[src/rtl/rgb_pkg.sv]
// Shared constants for RGB/RGBW pixel-word handling and one-wire LED bit timing.
package rgb_pkg;

  // Pixel word layout: [31] valid, [30] stream reset, [29:24] ignored, then G, R, B bytes.
  localparam int unsigned WORD_VALID_BIT    = 31;
  localparam int unsigned WORD_STRM_RST_BIT = 30;
  localparam int unsigned WORD_G_MSB        = 23;
  localparam int unsigned WORD_G_LSB        = 16;
  localparam int unsigned WORD_R_MSB        = 15;
  localparam int unsigned WORD_R_LSB        = 8;
  localparam int unsigned WORD_B_MSB        = 7;
  localparam int unsigned WORD_B_LSB        = 0;

  // Output encodings.
  localparam int unsigned OUT_MODE_GRB          = 0;  // 24-bit GRB pass-through
  localparam int unsigned OUT_MODE_GRBW_EXTRACT = 1;  // 32-bit GRBW, W = min(R,G,B)
  localparam int unsigned OUT_MODE_GRBW_ZERO    = 2;  // 32-bit GRBW, W = 0

  // Default bit timing in clocks at 96 MHz.
  localparam int unsigned DEF_T0H               = 16;
  localparam int unsigned DEF_T0L               = 74;
  localparam int unsigned DEF_T1H               = 45;
  localparam int unsigned DEF_T1L               = 45;
  localparam int unsigned DEF_STREAM_RESET_CLKS = 7681;

  typedef enum logic [2:0] {
    StIdle,
    StFetch,
    StConvert,
    StSendH,
    StSendL,
    StStrmRst
  } sotp_state_e;

  function automatic int unsigned max_u(input int unsigned a, input int unsigned b);
    return (a > b) ? a : b;
  endfunction

endpackage

[src/rtl/rgbw_sotp_gen_if.sv]
// FIFO read port and LED strip output of the serial pixel driver.
interface rgbw_sotp_gen_if;
  logic        in_rd_fifo_empty;
  logic [31:0] in_rd_fifo_data;
  logic        out_rd_fifo_en;
  logic        out_sig;
  logic        out_busy;
  logic        out_pixel_done;

  // Driver side.
  modport master (
    input  in_rd_fifo_empty,
    input  in_rd_fifo_data,
    output out_rd_fifo_en,
    output out_sig,
    output out_busy,
    output out_pixel_done
  );

  // FIFO / strip side.
  modport slave (
    output in_rd_fifo_empty,
    output in_rd_fifo_data,
    input  out_rd_fifo_en,
    input  out_sig,
    input  out_busy,
    input  out_pixel_done
  );
endinterface

[src/rtl/rgbw_white_extract.sv]
// Combinational white extraction: W = min(R,G,B), subtracted from each colour.
// With i_en low the colours pass through unchanged and W is zero.
module rgbw_white_extract (
  input  logic       i_en,
  input  logic [7:0] i_g,
  input  logic [7:0] i_r,
  input  logic [7:0] i_b,
  output logic [7:0] o_g,
  output logic [7:0] o_r,
  output logic [7:0] o_b,
  output logic [7:0] o_w
);

  logic [7:0] w_min_gr;
  logic [7:0] w_min;

  // Minimum of the three channels; subtracting it can never underflow.
  always_comb begin
    w_min_gr = (i_g < i_r) ? i_g : i_r;
    w_min    = (w_min_gr < i_b) ? w_min_gr : i_b;
    o_w      = i_en ? w_min : 8'h00;
    o_g      = i_g - o_w;
    o_r      = i_r - o_w;
    o_b      = i_b - o_w;
  end

endmodule

[src/rtl/rgbw_sotp_gen.sv]
// Serial one-wire LED driver: pops pixel words from a FIFO, optionally extracts
// white, and emits a self-clocked WS2812B/SK6812RGBW style bitstream.
module rgbw_sotp_gen
  import rgb_pkg::*;
#(
  parameter int unsigned T0H               = DEF_T0H,
  parameter int unsigned T0L               = DEF_T0L,
  parameter int unsigned T1H               = DEF_T1H,
  parameter int unsigned T1L               = DEF_T1L,
  parameter int unsigned STREAM_RESET_CLKS = DEF_STREAM_RESET_CLKS,
  parameter int unsigned OUT_MODE          = OUT_MODE_GRBW_EXTRACT
) (
  input logic             clk,
  input logic             rst_n,
  rgbw_sotp_gen_if.master led_if
);

  localparam int unsigned MAX_T = max_u(max_u(max_u(T0H, T0L), max_u(T1H, T1L)),
                                        STREAM_RESET_CLKS);
  localparam int unsigned CNT_W = $clog2(MAX_T + 1);

  localparam logic [CNT_W-1:0] CntT0H = CNT_W'(T0H);
  localparam logic [CNT_W-1:0] CntT0L = CNT_W'(T0L);
  localparam logic [CNT_W-1:0] CntT1H = CNT_W'(T1H);
  localparam logic [CNT_W-1:0] CntT1L = CNT_W'(T1L);
  localparam logic [CNT_W-1:0] CntRst = CNT_W'(STREAM_RESET_CLKS);
  localparam logic [CNT_W-1:0] CntOne = CNT_W'(1);

  localparam logic       ExtractEn = (OUT_MODE == OUT_MODE_GRBW_EXTRACT);
  localparam logic [5:0] NumBits   = (OUT_MODE == OUT_MODE_GRB) ? 6'd24 : 6'd32;

  logic [1:0]       r_rst_sync;
  logic             w_run;

  sotp_state_e      r_state, w_state_d;
  logic [7:0]       r_g, r_r, r_b;
  logic [7:0]       w_g_d, w_r_d, w_b_d;
  logic [31:0]      r_shift, w_shift_d;
  logic [5:0]       r_bits_left, w_bits_d;
  logic [CNT_W-1:0] r_cnt, w_cnt_d;
  logic             r_sig, w_sig_d;
  logic             r_done, w_done_d;
  logic             w_rd_en;

  logic             w_fifo_empty;
  logic [31:0]      w_fifo_data;
  logic [7:0]       w_xg, w_xr, w_xb, w_xw;
  logic [31:0]      w_load_word;

  assign w_fifo_empty = led_if.in_rd_fifo_empty;
  assign w_fifo_data  = led_if.in_rd_fifo_data;

  rgbw_white_extract u_white_extract (
    .i_en (ExtractEn),
    .i_g  (r_g),
    .i_r  (r_r),
    .i_b  (r_b),
    .o_g  (w_xg),
    .o_r  (w_xr),
    .o_b  (w_xb),
    .o_w  (w_xw)
  );

  // Shift order is MSB-first G,R,B,W; in 24-bit mode the W byte is never reached.
  assign w_load_word = {w_xg, w_xr, w_xb, w_xw};

  // Two-flop release of the asynchronous reset; the FSM stays idle until it completes.
  always_ff @(posedge clk or negedge rst_n) begin
    if (!rst_n) begin
      r_rst_sync <= 2'b00;
    end else begin
      r_rst_sync <= {r_rst_sync[0], 1'b1};
    end
  end

  assign w_run = r_rst_sync[1];

  // Next-state, datapath updates and the pop strobe.
  always_comb begin
    w_state_d = r_state;
    w_g_d     = r_g;
    w_r_d     = r_r;
    w_b_d     = r_b;
    w_shift_d = r_shift;
    w_bits_d  = r_bits_left;
    w_cnt_d   = r_cnt;
    w_sig_d   = r_sig;
    w_done_d  = 1'b0;
    w_rd_en   = 1'b0;
    case (r_state)
      StIdle: begin
        w_sig_d = 1'b0;
        if (!w_fifo_empty) begin
          w_rd_en   = 1'b1;
          w_state_d = StFetch;
        end
      end
      StFetch: begin
        // Stream reset wins over the valid flag.
        if (w_fifo_data[WORD_STRM_RST_BIT]) begin
          w_cnt_d   = CntRst;
          w_state_d = StStrmRst;
        end else if (!w_fifo_data[WORD_VALID_BIT]) begin
          w_state_d = StIdle;
        end else begin
          w_g_d     = w_fifo_data[WORD_G_MSB:WORD_G_LSB];
          w_r_d     = w_fifo_data[WORD_R_MSB:WORD_R_LSB];
          w_b_d     = w_fifo_data[WORD_B_MSB:WORD_B_LSB];
          w_state_d = StConvert;
        end
      end
      StConvert: begin
        w_shift_d = w_load_word;
        w_bits_d  = NumBits;
        w_cnt_d   = w_load_word[31] ? CntT1H : CntT0H;
        w_sig_d   = 1'b1;
        w_state_d = StSendH;
      end
      StSendH: begin
        if (r_cnt <= CntOne) begin
          w_cnt_d   = r_shift[31] ? CntT1L : CntT0L;
          w_sig_d   = 1'b0;
          w_state_d = StSendL;
        end else begin
          w_cnt_d = r_cnt - CntOne;
        end
      end
      StSendL: begin
        if (r_cnt <= CntOne) begin
          if (r_bits_left > 6'd1) begin
            w_shift_d = {r_shift[30:0], 1'b0};
            w_bits_d  = r_bits_left - 6'd1;
            w_cnt_d   = r_shift[30] ? CntT1H : CntT0H;
            w_sig_d   = 1'b1;
            w_state_d = StSendH;
          end else begin
            w_done_d  = 1'b1;
            w_state_d = StIdle;
          end
        end else begin
          w_cnt_d = r_cnt - CntOne;
        end
      end
      StStrmRst: begin
        w_sig_d = 1'b0;
        if (r_cnt <= CntOne) begin
          w_state_d = StIdle;
        end else begin
          w_cnt_d = r_cnt - CntOne;
        end
      end
      default: begin
        w_state_d = StIdle;
        w_sig_d   = 1'b0;
      end
    endcase
  end

  // State and datapath registers; cleared while reset is asserted or still releasing.
  always_ff @(posedge clk or negedge rst_n) begin
    if (!rst_n) begin
      r_state     <= StIdle;
      r_g         <= 8'h00;
      r_r         <= 8'h00;
      r_b         <= 8'h00;
      r_shift     <= 32'h0;
      r_bits_left <= 6'd0;
      r_cnt       <= '0;
      r_sig       <= 1'b0;
      r_done      <= 1'b0;
    end else if (!w_run) begin
      r_state     <= StIdle;
      r_g         <= 8'h00;
      r_r         <= 8'h00;
      r_b         <= 8'h00;
      r_shift     <= 32'h0;
      r_bits_left <= 6'd0;
      r_cnt       <= '0;
      r_sig       <= 1'b0;
      r_done      <= 1'b0;
    end else begin
      r_state     <= w_state_d;
      r_g         <= w_g_d;
      r_r         <= w_r_d;
      r_b         <= w_b_d;
      r_shift     <= w_shift_d;
      r_bits_left <= w_bits_d;
      r_cnt       <= w_cnt_d;
      r_sig       <= w_sig_d;
      r_done      <= w_done_d;
    end
  end

  assign led_if.out_rd_fifo_en = w_rd_en & w_run;
  assign led_if.out_sig        = r_sig;
  assign led_if.out_busy       = (r_state != StIdle);
  assign led_if.out_pixel_done = r_done;

endmodule

[src/flat_wrapper.sv]
// flat-port wrapper written by rule: the top's interface ports become plain ports
module rgbw_sotp_gen_flat import rgb_pkg::*;
#(
  parameter int unsigned T0H               = DEF_T0H,
  parameter int unsigned T0L               = DEF_T0L,
  parameter int unsigned T1H               = DEF_T1H,
  parameter int unsigned T1L               = DEF_T1L,
  parameter int unsigned STREAM_RESET_CLKS = DEF_STREAM_RESET_CLKS,
  parameter int unsigned OUT_MODE          = OUT_MODE_GRBW_EXTRACT
)
  (clk, rst_n, led_if_in_rd_fifo_empty, led_if_in_rd_fifo_data, led_if_out_rd_fifo_en, led_if_out_sig, led_if_out_busy, led_if_out_pixel_done);
  rgbw_sotp_gen_if led_if_i ();
  input logic clk;
  input logic rst_n;
  input wire logic [$bits(led_if_i.in_rd_fifo_empty)-1:0] led_if_in_rd_fifo_empty;
  input wire logic [$bits(led_if_i.in_rd_fifo_data)-1:0] led_if_in_rd_fifo_data;
  output wire logic [$bits(led_if_i.out_rd_fifo_en)-1:0] led_if_out_rd_fifo_en;
  output wire logic [$bits(led_if_i.out_sig)-1:0] led_if_out_sig;
  output wire logic [$bits(led_if_i.out_busy)-1:0] led_if_out_busy;
  output wire logic [$bits(led_if_i.out_pixel_done)-1:0] led_if_out_pixel_done;
  assign led_if_i.in_rd_fifo_empty = led_if_in_rd_fifo_empty;
  assign led_if_i.in_rd_fifo_data = led_if_in_rd_fifo_data;
  assign led_if_out_rd_fifo_en = led_if_i.out_rd_fifo_en;
  assign led_if_out_sig = led_if_i.out_sig;
  assign led_if_out_busy = led_if_i.out_busy;
  assign led_if_out_pixel_done = led_if_i.out_pixel_done;
  rgbw_sotp_gen #(.T0H(T0H), .T0L(T0L), .T1H(T1H), .T1L(T1L), .STREAM_RESET_CLKS(STREAM_RESET_CLKS), .OUT_MODE(OUT_MODE)) u_core (.clk(clk), .rst_n(rst_n), .led_if(led_if_i));
endmodule
[config.mk]
export PLATFORM = asap7
export DESIGN_NAME = rgbw_sotp_gen_flat
export DESIGN_NICKNAME = d
export VERILOG_FILES = /design/src/rtl/rgb_pkg.sv /design/src/rtl/rgbw_sotp_gen_if.sv /design/src/rtl/rgbw_white_extract.sv /design/src/rtl/rgbw_sotp_gen.sv /design/src/flat_wrapper.sv
export SDC_FILE = /design/constraint.sdc
export NUM_CORES = 1
export LEC_CHECK = 0
export BUFFER_PORTS_ARGS = -buffer_cell BUFx2_ASAP7_75t_R
export CORE_ASPECT_RATIO = 0.75
export CORE_MARGIN = 1.5
export CORE_UTILIZATION = 55
export CORNER = BC
export CTS_CLUSTER_DIAMETER = 25
export CTS_CLUSTER_SIZE = 14
export DETAILED_ROUTE_END_ITERATION = 12
export GPL_TIMING_DRIVEN = 0
export PLACE_DENSITY = 0.75
export SLEW_MARGIN = 5
export SYNTH_ARGS = -nofsm -noshare
export SYNTH_HDL_FRONTEND = slang
export SYNTH_SLANG_ARGS = --single-unit
[constraint.sdc]
# times in ps, capacitances in fF
create_clock -name clk -period 527 [get_ports clk]
set_input_delay 105.4 -clock clk [delete_from_list [all_inputs] [get_ports clk]]
set_output_delay 105.4 -clock clk [all_outputs]
set_load 2 [all_outputs]
* Word level (Yosys, flattened, before mapping) *
Cells that the tools add are included.
Widths: inputs -> output; s select.

cells by class
  $add $sub $neg = 5
  order comparisons = 4
  equal/unequal tests = 19
  mux-type cells = 52
  bitwise operators = 1
  reductions and logical operators = 7

operators with widths
  operator               count
  $mux 8                 14
  $mux 32                3
  $mux 13                6
  $pmux 13 s5            1
  $pmux 32 s2            1
  $mux 6                 5
  $ne 3x3->1 const B     8
  $sub 8x8->8            3
  $mux 3                 6
  $pmux 3 s6             1
  $lt 8x8->1             2
  $le 13x1->1 const B    1
  $sub 13x1->13 const B  1
  $pmux 6 s2             1
  $reduce_and 4->1       3
  $mux 1                 10
  $ne 2x2->1 const B     4
  $mux 7                 1
  $eq 3x2->1 const B     2
  $eq 3x3->1 const B     2
  $gt 6x1->1 const B     1
  $ne 6x6->1 const B     1
  $reduce_and 3->1       2
  $sub 6x1->6 const B    1
  7 further kinds        8

storage, ports and cells
  bits in registers = 82
  input port bits = 35
  output and inout bits = 4
  word-level logic and storage cells = 98

* Depth between registers and ports, before layout *
Gate-level depths: netlist of the first run.

  depth after elaboration = 8
  gate-level depth with buffers = 20
  mapped depth without buffers = 16

* Cells and area by module *
A second synthesis of the first run with hierarchy kept.

unflattened totals
  cell total of the unflattened synthesis = 749
  area, all modules = 98.882 µm²

modules (own cells, without submodules)
  module              instances  cells each  area an instance (µm²)  seq. area each (µm²)
  rgbw_sotp_gen       1          455         66.791                  31.085
  rgbw_white_extract  1          294         32.091                  0.000

* Worst setup path before layout of the first run *
OpenSTA, ideal clock, no wires.

  kind = register to register
  start = reg u_core.r_r[7]
  end = reg u_core.r_shift[20]
  setup time = 15.2 ps
  data arrival time = 452.5 ps
  data required time = 511.8 ps
  setup slack = 59.3 ps
  cell stages (with the launch flop) = 20
  path buffers = 3
  clock period less this slack = 467.7 ps
  cell sequence = DFFASRHQNx1 XNOR2x2 OA211x2 OA211x2 BUFx6f AO22x2 BUFx6f AO21x1 OA211x2 AO21x2 AO21x2 BUFx2 AO21x1 FAx1 INVx1 MAJx2 MAJx2 XNOR2x2 OA21x2 AOI21x1

between the ends
  cells in the longest elaborated chain, start to end = 7

RTL lines
  item                      line                      text
  start: declaration        rgbw_sotp_gen.sv:36       logic [7:0] r_g, r_r, r_b;
  start signal: assignment  rgbw_sotp_gen.sv:184      r_r <= w_r_d;
  $lt 8x8->1                rgbw_white_extract.sv:19  w_min_gr = (i_g < i_r) ? i_g : i_r;
  $mux 8 *                  rgbw_white_extract.sv:19
  $lt 8x8->1                rgbw_white_extract.sv:20  w_min = (w_min_gr < i_b) ? w_min_gr : i_b;
  $mux 8 *                  rgbw_white_extract.sv:20
  $sub 8x8->8 *             rgbw_white_extract.sv:23  o_r = i_r - o_w;
  $pmux 32 s2 *             rgbw_sotp_gen.sv:90       case (r_state)
  $mux 32 *                 rgbw_sotp_gen.sv:171      end else if (!w_run) begin
  end signal: assignment    rgbw_sotp_gen.sv:186      r_shift <= w_shift_d;
  end: declaration          rgbw_sotp_gen.sv:38       logic [31:0] r_shift, w_shift_d;

Every way passes the cells marked *; elsewhere a longest branch is shown, timed or not.
A chain may end at the register's enable or synchronous reset.

* Worst setup path after layout of the first run *
  start = reg u_core.r_g[7]
  end = reg u_core.r_shift[20]

between the ends
  cells in the longest elaborated chain, start to end = 7

RTL lines
  item                      line                      text
  start: declaration        rgbw_sotp_gen.sv:36
  start signal: assignment  rgbw_sotp_gen.sv:183      r_g <= w_g_d;
  $lt 8x8->1                rgbw_white_extract.sv:19
  $mux 8 *                  rgbw_white_extract.sv:19
  $lt 8x8->1                rgbw_white_extract.sv:20
  $mux 8 *                  rgbw_white_extract.sv:20
  $sub 8x8->8 *             rgbw_white_extract.sv:23
  $pmux 32 s2 *             rgbw_sotp_gen.sv:90
  $mux 32 *                 rgbw_sotp_gen.sv:171

Marked as above.

==> implementation parameters, run 1 <==
Parameter                              Value

GRT
  Largest net degree at the start of global routing ... 83
  Wire length of the first global-routing pass ... 3400 µm
  Global-route congestion overflow total ... 0
  Via count of the first global-routing pass ... 6472
  Overall track demand over capacity in global routing ... 9.97%

Yosys
  Average cell area after synthesis ... 0.135 µm²
  Number of instances in the synthesized netlist ... 705
  Async set-or-reset flop fraction in the synthesized netlist ... 100%
  Number of synthesized register bits ... 82
  Synth unique cells ... 43
  Summed instance area of the synthesized netlist ... 94.8 µm²
  Yosys warns ... 1
  Main synth FF type ... DFFASRHQNx1
  Fraction of the yosys area taken by sequential cells ... 32.8%

Clock tree
  Clock tree from TritonCTS ... built
  Sinks on the clock net ... 82
  Number of buffers created by CTS ... 9
  Later-pin clock latency in the skew report ... 50 ps
  Clock-pin slew reported for the worst setup and hold paths after clock tree synthesis ... 22 ps
  Resized Gates After CTS ... 0
  Buffer count from post-CTS setup fixing ... 0
  Master cell of the clock root buffer ... BUFx4
  Buffer depth of the longest clock path ... 2
  Hold_buf cts ... 0
  H-tree level count ... 3

Floorplan
  Die extent in y ... 14.4 µm
  Rows ... 41
  Effective utilization at floorplan ... 56.7%
  Area inside the core boundary ... 167 µm²
  IO Count ... 39
  Area of the die ... 261 µm²
  Floorplan die width ... 18.2 µm

STA
  Count of final setup violators ... 0
  Post-route minimum period ... 510 ps
  Accumulated negative setup slack ... 0 ps
  Fmax achieved ... 1960 MHz
  Worst Clk Skew ... 4.10 ps
  Unrepaired setup endpoints after global routing ... false
  Final Cycle Share ... 96.8%
  Worst relative slew slack ... 80.1%
  Max-slew violation total from the final report ... 0
  Final Hold Vio Count ... 0
  Slew @ Worst Pin ... 63.6 ps

Worst setup path
  Critical-path cell list ... XNOR2x2 > OA211x2 > OA211x2 > BUFx6f > AO22x2 > BUFx6f > AO21x1 > NAND3x1 > NOR3x1 > AO21x2 > BUFx2 > AO21x1 > FAx1 > INVx1 > MAJx2 > MAJx2 > XNOR2x2 > OA21x2 > AOI21x1
  Crit path max fanout ... 10
  Critical R2R Capture ... u_core.r_shift[20]
  Data arrival at the endpoint of the critical path ... 546 ps
  Setup slack of the most critical reg-to-reg path ... 17 ps
  CP Class ... reg -> reg
  Worst EP required ... 563 ps
  R2r worst-path depth ... 19
  Largest incremental delay on the critical path ... 62 ps
  CP startpoint kind ... register
  R2r startpoint ... u_core.r_g[7]
  Setup crit end ... u_core.r_shift[20]
  Kind of end point of the critical path ... register
  Standard cell with the maximum stage delay on the critical path ... DFFASRHQNx1
  Launch point of the critical path ... u_core.r_g[7]

Route
  Drc violations ... 0
  Detailed-routed wire length on M3 ... 979 µm
  Total routed wire length on the M2 layer ... 866 µm
  TritonRoute pass-1 iters ... 4
  Drt first-iter violations ... 240
  Final WL ... 2160 µm
  Via density per instance ... 8.25
  Vias post-DR ... 7578
  Final antenna-violating net count ... 0
  Routed wire length on M4 ... 291 µm
  Top layer reached by signal wires ... M5
  Avg WL per Cell ... 2.35 µm

Finish
  Share of cells above drive strength 1 ... 35.5%
  Layout filler cell count ... 900
  Number of cells in the finished layout apart from fillers ... 919
  Total number of nets in the final design ... 869
  Layout Area Growth over Synthesis ... 11.0%
  Antenna cell count ... 0

Placed design
  Total half-perimeter wirelength after legalization and detailed placement ... 1670 µm
  # placed instances ... 901
  Final GP Congestion ... 0.641
  Input/output buffers ... 32

Min path
  Tightest Hold Check Type ... reg -> reg

Flow run
  Max-cap violations ... 0

Outcome
  Status ... finished clean
-- cell families (layout without fill, tap and decap cells) --
logic type	after synthesis	count (layout)	share of synthesized area, %
AO/OA/AOI/OAI	272	272	34.0
XOR/XNOR	34	34	5.80
adder cells (fa/ha/maj)	11	11	1.68
buffers and inverters	113	163	7.16
flip-flops	82	82	32.8
other	1	83	0.0461
AND/OR/NAND/NOR	192	192	18.5
-- worst min path at each step --
stage                                    start              endpoint  slack (ps)  cells past startpoint
after CTS                 u_core.r_rst_sync[0]  u_core.r_rst_sync[1]          33                      1
after detailed placement  u_core.r_rst_sync[0]  u_core.r_rst_sync[1]          33                      1
after global placement    u_core.r_rst_sync[0]  u_core.r_rst_sync[1]          31                      1
after global routing      u_core.r_rst_sync[0]  u_core.r_rst_sync[1]          33                      1
after floorplan           u_core.r_rst_sync[0]  u_core.r_rst_sync[1]          31                      1
final                     u_core.r_rst_sync[0]  u_core.r_rst_sync[1]          33                      1
-- cell usage after synthesis, drive strengths merged, types with 2 or more instances --
cell type | instances | area [µm²]
OA22 | 4 | 0.583
AND3 | 23 | 2.01
OAI22 | 18 | 2.62
OAI21 | 20 | 2.33
OR2 | 8 | 0.700
AO32 | 10 | 1.17
INV | 63 | 2.76
NOR2 | 13 | 1.14
AND2 | 29 | 2.54
AOI211 | 6 | 1.05
OA211 | 54 | 6.30
DFFASRHQN | 82 | 31.1
OR3 | 32 | 2.80
AO21 | 60 | 5.28
AO22 | 5 | 0.671
XNOR2 | 26 | 4.21
AOI22 | 7 | 1.02
NAND3 | 3 | 0.481
AND4 | 6 | 0.612
AO221 | 16 | 2.33
AOI221 | 3 | 0.612
XOR2 | 8 | 1.28
NAND2 | 65 | 5.69
AO211 | 5 | 1.17
AND5 | 3 | 0.350
AOI21 | 10 | 1.17
OA21 | 49 | 5.00
FA | 2 | 0.408
NOR3 | 4 | 0.642
BUF | 50 | 4.04
MAJ | 9 | 1.18
OR4 | 6 | 0.612
-- per-stage QoR --
step                      hold slack, ps  utilization (%)  worst slack (ps)  cell area (µm²)
after floorplan                     30.8                -              59.3             98.4
after global placement              31.1             61.6              29.7              103
after detailed placement            33.4             61.6              25.9              103
after CTS                           33.3             62.5              22.3              105
after global routing                33.2             62.9              7.53              105
final                               32.5             62.9              16.7              105
-- area by class of cell --
cell class                 instances  area (µm²)  area share, %
buffer                            50        4.04           3.84
clock buffer                      10       0.991          0.942
clock inverter                     6       0.496          0.471
inverter                          63        2.76           2.62
multi-input combinational        509        56.9           54.1
sequential                        82        31.1           29.5
tap                               82        2.39           2.27
tie                               83        3.63           3.45
timing repair buffer              34        2.97           2.83
-- registers in the layout, summed over array words and instances (netlist names) --
name,flops
u_core.led_if.out_pixel_done,1
u_core.r_bits_left,6
u_core.r_r,8
u_core.r_shift,32
u_core.r_rst_sync,2
u_core.r_state,3
u_core.led_if.out_sig,1
u_core.r_g,8
u_core.r_cnt,13
u_core.r_b,8
-- critical path: cells and delay by family (launching register included) --
family                   cells  cell delay [ps]
AO/OA/AOI/OAI                8              184
XOR/XNOR                     2               50
adder cells (fa/ha/maj)      3               72
buffers and inverters        4               74
flip-flops                   1               62
AND/OR/NAND/NOR              2               47
-- cells in the final DEF, fill, tap and decap left out, drive strengths merged, types with 3 or more instances in the layout --
cell type	n
AO211	5
XOR2	8
TIEHI	83
NAND3	3
AOI21	10
AND4	6
AND5	3
AO32	10
OR4	6
NOR3	4
OA21	49
OR3	32
OAI21	20
AND2	29
OA211	54
BUF	94
AO22	5
AND3	23
XNOR2	26
NOR2	13
AO221	16
MAJ	9
INV	69
OA22	4
OAI22	18
AOI211	6
AOI221	3
OR2	8
NAND2	65
AOI22	7
AO21	60
DFFASRHQN	82
-- metal layers --
layer / vias to the layer above / track usage [%]
M1: 2712 / -
M2: 4220 / 27.1
M3: 613 / 17.9
M4: 33 / 2.74
M5: 0 / 1.43
M6: 0 / 0
M7: - / 0
Power of run 1 is left out: the tool's default activity adds up to more than one toggle a clock period on the data nets, which glitch-free logic cannot reach.
==> run 2: changes to the inputs <==
Settings changed: CELL_PAD_IN_SITES_DETAIL_PLACEMENT from default to 1, CELL_PAD_IN_SITES_GLOBAL_PLACEMENT from default to 1, CORE_UTILIZATION 55 to 50, PLACE_DENSITY 0.75 to 0.81.
==> implementation parameters, run 2 (synthesized netlist as in run 1, its figures left out) <==
Parameter                              Value

Outcome
  Status ... finished clean

Worst setup path
  Critical-path cell list ... XNOR2x2 > OA211x2 > OA211x2 > BUFx6f > AO22x2 > BUFx6f > AO21x1 > NAND3x1 > NOR3x1 > AO21x2 > BUFx2 > AO21x1 > FAx1 > INVx1 > MAJx2 > MAJx2 > XNOR2x2 > OA21x2 > AOI21x1
  Family with the most delay on the worst path ... compound AO/OA/AOI/OAI gates
  R2r startpoint ... u_core.r_g[7]
  Kind of end point of the critical path ... register
  CP Class ... reg -> reg
  Critical R2R Capture ... u_core.r_shift[20]
  Buffers plus inverters on the worst setup path ... 4 (unchanged)
  CP startpoint kind ... register
  R2r worst-path depth ... 19 (unchanged)
  Launch point of the critical path ... u_core.r_g[7]
  Data arrival at the endpoint of the critical path ... 546 ps (about the same)
  Standard cell with the maximum stage delay on the critical path ... DFFASRHQNx1
  Largest incremental delay on the critical path ... 64 ps (+2 ps)
  Setup slack of the most critical reg-to-reg path ... 16 ps (about the same)
  Crit path max fanout ... 10 (unchanged)
  Worst EP required ... 563 ps (about the same)

GRT
  Global-route congestion overflow total ... 0 (unchanged)
  Wire length of the first global-routing pass ... 3750 µm (+10%)
  Via count of the first global-routing pass ... 6756 (+4.4%)
  Overall track demand over capacity in global routing ... 10.2% (+0.25 points)
  Largest net degree at the start of global routing ... 83 (unchanged)

Clock tree
  Resized Gates After CTS ... 0 (unchanged)
  Hold_buf cts ... 0 (unchanged)
  Buffer depth of the longest clock path ... 2 (unchanged)
  Number of buffers created by CTS ... 9 (unchanged)
  Later-pin clock latency in the skew report ... 50 ps (about the same)
  Buffer count from post-CTS setup fixing ... 0 (unchanged)
  Sinks on the clock net ... 82 (unchanged)
  Clock tree from TritonCTS ... built
  Master cell of the clock root buffer ... BUFx4
  Clock-pin slew reported for the worst setup and hold paths after clock tree synthesis ... 21 ps (about the same)
  H-tree level count ... 3 (unchanged)

Route
  Drt first-iter violations ... 212 (-12%)
  Avg WL per Cell ... 2.63 µm (+12%)
  Via density per instance ... 8.19 (-0.63%)
  TritonRoute pass-1 iters ... 4 (unchanged)
  Vias post-DR ... 7563 (-0.20%)
  Drc violations ... 0 (unchanged)
  Final WL ... 2430 µm (+12%)
  Final antenna-violating net count ... 0 (unchanged)

Finish
  Largest registers ... u_core.r_shift x32, u_core.r_cnt x13
  Most flops, register ... u_core.r_shift
  Number of flip-flops under the largest register name ... 32 (unchanged)
  Final design utilization ... 57.3% (-5.6 points)
  Multi-input logic area ... 56.9 µm² (unchanged)
  Most common library cell in the layout ignoring fill and taps ... TIEHIx1
  Most frequent cells in the layout ... TIEHIx1, DFFASRHQNx1, BUFx2, NAND2x1, INVx1
  Antenna cell count ... 0 (unchanged)
  Layout Area Growth over Synthesis ... 11.4%
  Total number of nets in the final design ... 869 (unchanged)
  Layout filler cell count ... 1327 (+47%)
  Share of cells above drive strength 1 ... 35.5% (unchanged)
  Area taken by flip-flops and latches ... 31.1 µm² (unchanged)

STA
  Slew @ Worst Pin ... 63.6 ps (-0.0386 ps)
  Post-route minimum period ... 511 ps (+0.331 ps)
  Max-slew violation total from the final report ... 0 (unchanged)
  Fmax achieved ... 1960 MHz (about the same)
  Count of final setup violators ... 0 (unchanged)
  Worst relative slew slack ... 80.1% (about the same)
  Unrepaired setup endpoints after global routing ... false
  Final Hold Vio Count ... 0 (unchanged)
  Worst Clk Skew ... 3.99 ps (-0.112 ps)
  Final Cycle Share ... 96.9% (about the same)
  Accumulated negative setup slack ... 0 ps (unchanged)

Floorplan
  Floorplan die width ... 18.9 µm (+4.1%)
  Area of the die ... 282 µm² (+8.1%)
  Area inside the core boundary ... 184 µm² (+10%)
  Die extent in y ... 14.9 µm (+3.9%)
  Rows ... 43 (+4.9%)
  Effective utilization at floorplan ... 51.4% (-5.2 points)
  IO Count ... 39 (unchanged)

Placed design
  Final GP Congestion ... 0.581 (-9.4%)
  Input/output buffers ... 32 (unchanged)
  Total half-perimeter wirelength after legalization and detailed placement ... 1860 µm (+11%)

Min path
  Hold EP ... u_core.r_rst_sync[1]
  Tightest Hold Check Type ... reg -> reg
  Hold Path Origin ... u_core.r_rst_sync[0]
  Hold Path Depth ... 1 (unchanged)

Flow run
  Max-cap violations ... 0 (unchanged)
run 2: cell count changes in the layout (fill, tap and decap cells not counted):
cell    change
INVx5       -1
BUFx12      +2
INVx3       -2
BUFx2       +1
run 2: per-layer routing:
| layer | share of wire, % | global-route usage, % | vias up | wire, µm |
|---|---|---|---|---|
| M5 | 0.95 | 1.40 | 0 | 23 |
| M6 | 0 | 0 | 0 | 0 |
| M7 | 0 | 0 | - | 0 |
| M2 | 42 | 27.4 | 4311 | 1020 |
| M3 | 46 | 19.0 | 519 | 1130 |
| M4 | 10 | 2.08 | 22 | 252 |
| M1 | - | - | 2711 | - |
run 2: how the worst max path moves through the flow:
stage	to	depth (start not counted)	slack, ps
finish	u_core.r_shift[20]	19	16
global route	u_core.r_shift[20]	19	4
CTS	u_core.r_shift[20]	19	21
detailed placement	u_core.r_shift[20]	19	27
global placement	u_core.r_shift[20]	19	29
floorplan	u_core.r_shift[20]	19	59
run 2: cell type report:
cell class / instances / area share (%)
Tap cell: 86 / 2.37
Clock inverter: 3 / 0.235
Buffer: 50 / 3.82
Timing Repair Buffer: 34 / 2.81
Clock buffer: 13 / 1.45
Multi-Input combinational cell: 509 / 53.8
Tie cell: 83 / 3.44
Sequential cell: 82 / 29.4
Inverter: 63 / 2.61
run 2: worst register-to-register path: stages (launching register included):
cell,delay [ps]
DFFASRHQNx1,64
XNOR2x2,32
OA211x2,26
OA211x2,28
BUFx6f,16
AO22x2,21
BUFx6f,17
AO21x1,22
NAND3x1,19
NOR3x1,29
AO21x2,35
BUFx2,29
AO21x1,27
FAx1,25
INVx1,13
MAJx2,26
MAJx2,21
XNOR2x2,19
OA21x2,17
AOI21x1,9
run 2: metrics by stage:
step / std cells / hold slack (ps) / area [µm²] / setup slack (ps)
after floorplan: 787 / 30.8 / 98.4 / 59.3
after global placement: 905 / 31.2 / 103 / 28.8
after detailed placement: 905 / 36.8 / 103 / 26.9
after CTS: 921 / 34.6 / 105 / 20.8
after global routing: 923 / 36.1 / 106 / 4.49
final: 923 / 33.5 / 106 / 16.3
Power of run 2 is left out for the same reason.
==> run 3: changes to the inputs <==
Settings changed: CORE_UTILIZATION 50 to 54, PLACE_DENSITY 0.81 to 0.87.
Clock period 527 ps to 600 ps, I/O delays scaled along.
==> implementation parameters, run 3 (synthesized netlist as in run 1, its figures left out) <==
Parameter                              Value

STA
  Post-route minimum period ... 513 ps (+1.84 ps)
  Final Cycle Share ... 85.4% (-11 points)
  Accumulated negative setup slack ... 0 ps (unchanged)
  Max-slew violation total from the final report ... 0 (unchanged)
  Unrepaired setup endpoints after global routing ... false
  Post-route worst hold slack ... 32.2 ps (-1.28 ps)
  Count of final setup violators ... 0 (unchanged)
  Slew @ Worst Pin ... 68.7 ps (+5.09 ps)
  Fmax achieved ... 1950 MHz (-0.36%)
  Worst Clk Skew ... 3.71 ps (-0.278 ps)
  Worst relative slew slack ... 78.5% (-1.6 points)
  Final Hold Vio Count ... 0 (unchanged)

Clock tree
  Buffer count from post-CTS setup fixing ... 0 (unchanged)
  Master cell of the clock root buffer ... BUFx4
  Number of buffers created by CTS ... 9 (unchanged)
  Resized Gates After CTS ... 0 (unchanged)
  Hold_buf cts ... 0 (unchanged)
  Later-pin clock latency in the skew report ... 50 ps (about the same)
  Clock tree from TritonCTS ... built
  H-tree level count ... 3 (unchanged)
  Sinks on the clock net ... 82 (unchanged)
  Clock-pin slew reported for the worst setup and hold paths after clock tree synthesis ... 19 ps (-2 ps)
  Buffer depth of the longest clock path ... 2 (unchanged)

Finish
  Most frequent cells in the layout ... TIEHIx1, DFFASRHQNx1, BUFx2, NAND2x1, INVx1
  Largest registers ... u_core.r_shift x32, u_core.r_cnt x13
  Number of flip-flops under the largest register name ... 32 (unchanged)
  Most common library cell in the layout ignoring fill and taps ... TIEHIx1
  Final Cell Area ... 106 µm² (-0.15%)
  Area taken by flip-flops and latches ... 31.1 µm² (unchanged)
  Share of cells above drive strength 1 ... 35.4% (-0.077 points)
  Multi-input logic area ... 56.9 µm² (unchanged)
  Antenna cell count ... 0 (unchanged)
  Layout Area Growth over Synthesis ... 11.3%
  Total number of nets in the final design ... 869 (unchanged)
  Most flops, register ... u_core.r_shift
  Layout filler cell count ... 1308 (-1.4%)

Worst setup path
  CP startpoint kind ... register
  R2r worst-path depth ... 19 (unchanged)
  Kind of end point of the critical path ... register
  Crit path max fanout ... 10 (unchanged)
  Largest incremental delay on the critical path ... 64 ps (about the same)
  Critical-path cell list ... XNOR2x2 > OA211x2 > OA211x2 > BUFx6f > AO22x2 > BUFx6f > AO21x1 > NAND3x1 > NOR3x1 > AO21x2 > BUFx2 > AO21x1 > FAx1 > INVx1 > MAJx2 > MAJx2 > XNOR2x2 > OA21x2 > AOI21x1
  Worst EP required ... 637 ps (+74 ps)
  Data arrival at the endpoint of the critical path ... 549 ps (+3 ps)
  Standard cell with the maximum stage delay on the critical path ... DFFASRHQNx1
  CP Class ... reg -> reg

Placed design
  Placed standard-cell area ... 103 µm² (about the same)
  Final GP Congestion ... 0.608 (+4.8%)
  Input/output buffers ... 32 (unchanged)
  Total half-perimeter wirelength after legalization and detailed placement ... 1820 µm (-2.5%)

Floorplan
  IO Count ... 39 (unchanged)
  Rows ... 42 (-2.3%)
  Die extent in y ... 14.5 µm (-3.0%)
  Area inside the core boundary ... 173 µm² (-6.0%)
  Effective utilization at floorplan ... 54.7% (+3.3 points)
  Area of the die ... 265 µm² (-6.1%)
  Floorplan die width ... 18.3 µm (-3.2%)

Route
  Vias post-DR ... 7502 (-0.81%)
  Avg WL per Cell ... 2.54 µm (-3.2%)
  Via density per instance ... 8.15 (-0.48%)
  Drt first-iter violations ... 263 (+24%)
  Final WL ... 2340 µm (-3.5%)
  TritonRoute pass-1 iters ... 5 (+1)
  Drc violations ... 0 (unchanged)
  Final antenna-violating net count ... 0 (unchanged)

GRT
  Global-route congestion overflow total ... 0 (unchanged)
  Via count of the first global-routing pass ... 6779 (+0.34%)
  Wire length of the first global-routing pass ... 3650 µm (-2.6%)
  Largest net degree at the start of global routing ... 83 (unchanged)
  Overall track demand over capacity in global routing ... 10.6% (+0.36 points)

Min path
  Tightest Hold Check Type ... reg -> reg
  Hold Path Depth ... 1 (unchanged)

Outcome
  Status ... finished clean

Flow run
  Max-cap violations ... 0 (unchanged)
==> run 3: cell count changes in the layout (fill, tap and decap cells not counted), sizes merged <==
cell  before  now
BUF       97   96
==> run 3: final cells by class <==
| cell class | instances | area share, % |
|---|---|---|
| buffer | 50 | 3.83 |
| clock buffer | 12 | 1.33 |
| clock inverter | 3 | 0.263 |
| inverter | 63 | 2.61 |
| multi-input combinational | 509 | 53.9 |
| sequential | 82 | 29.5 |
| tap | 84 | 2.32 |
| tie | 83 | 3.44 |
| timing repair buffer | 34 | 2.82 |
==> run 3: metal layers <==
| metal | track usage, % | up-vias | wire (µm) |
|---|---|---|---|
| M1 | - | 2709 | - |
| M2 | 27.2 | 4245 | 936 |
| M3 | 20.4 | 521 | 1130 |
| M4 | 2.17 | 25 | 245 |
| M5 | 1.80 | 2 | 28 |
| M6 | 0 | 0 | 2 |
| M7 | 0 | - | 0 |
==> run 3: per-stage QoR <==
step,util [%],setup WS [ps],std cells
final,60.9,87.5,920
after global routing,60.9,75.8,920
after CTS,60.5,91.2,918
after detailed placement,59.5,94.8,903
after global placement,59.5,100,903
after floorplan,-,132,787
==> run 3: final timing paths <==
check | startpoint | endpoint | slack [ps]
worst min-delay path | u_core.r_rst_sync[0] | u_core.r_rst_sync[1] | 32
worst min register to register | u_core.r_rst_sync[0] | u_core.r_rst_sync[1] | 32
max in group asynchronous | rst_n | u_core.r_b[7] | 439
worst max-delay path | u_core.r_g[7] | u_core.r_shift[20] | 87
min in group asynchronous | rst_n | u_core.r_shift[16] | 70
worst max register to register | u_core.r_g[7] | u_core.r_shift[20] | 87
==> run 3: critical path, delay by kind of cell (launching register included) <==
family / cells / cell delay (ps)
compound gates: 8 / 186
flops: 1 / 64
xor+xnor: 2 / 50
simple gates: 2 / 47
buf+inv: 4 / 74
fa+ha+maj: 3 / 71
Power of run 3 is left out for the same reason.
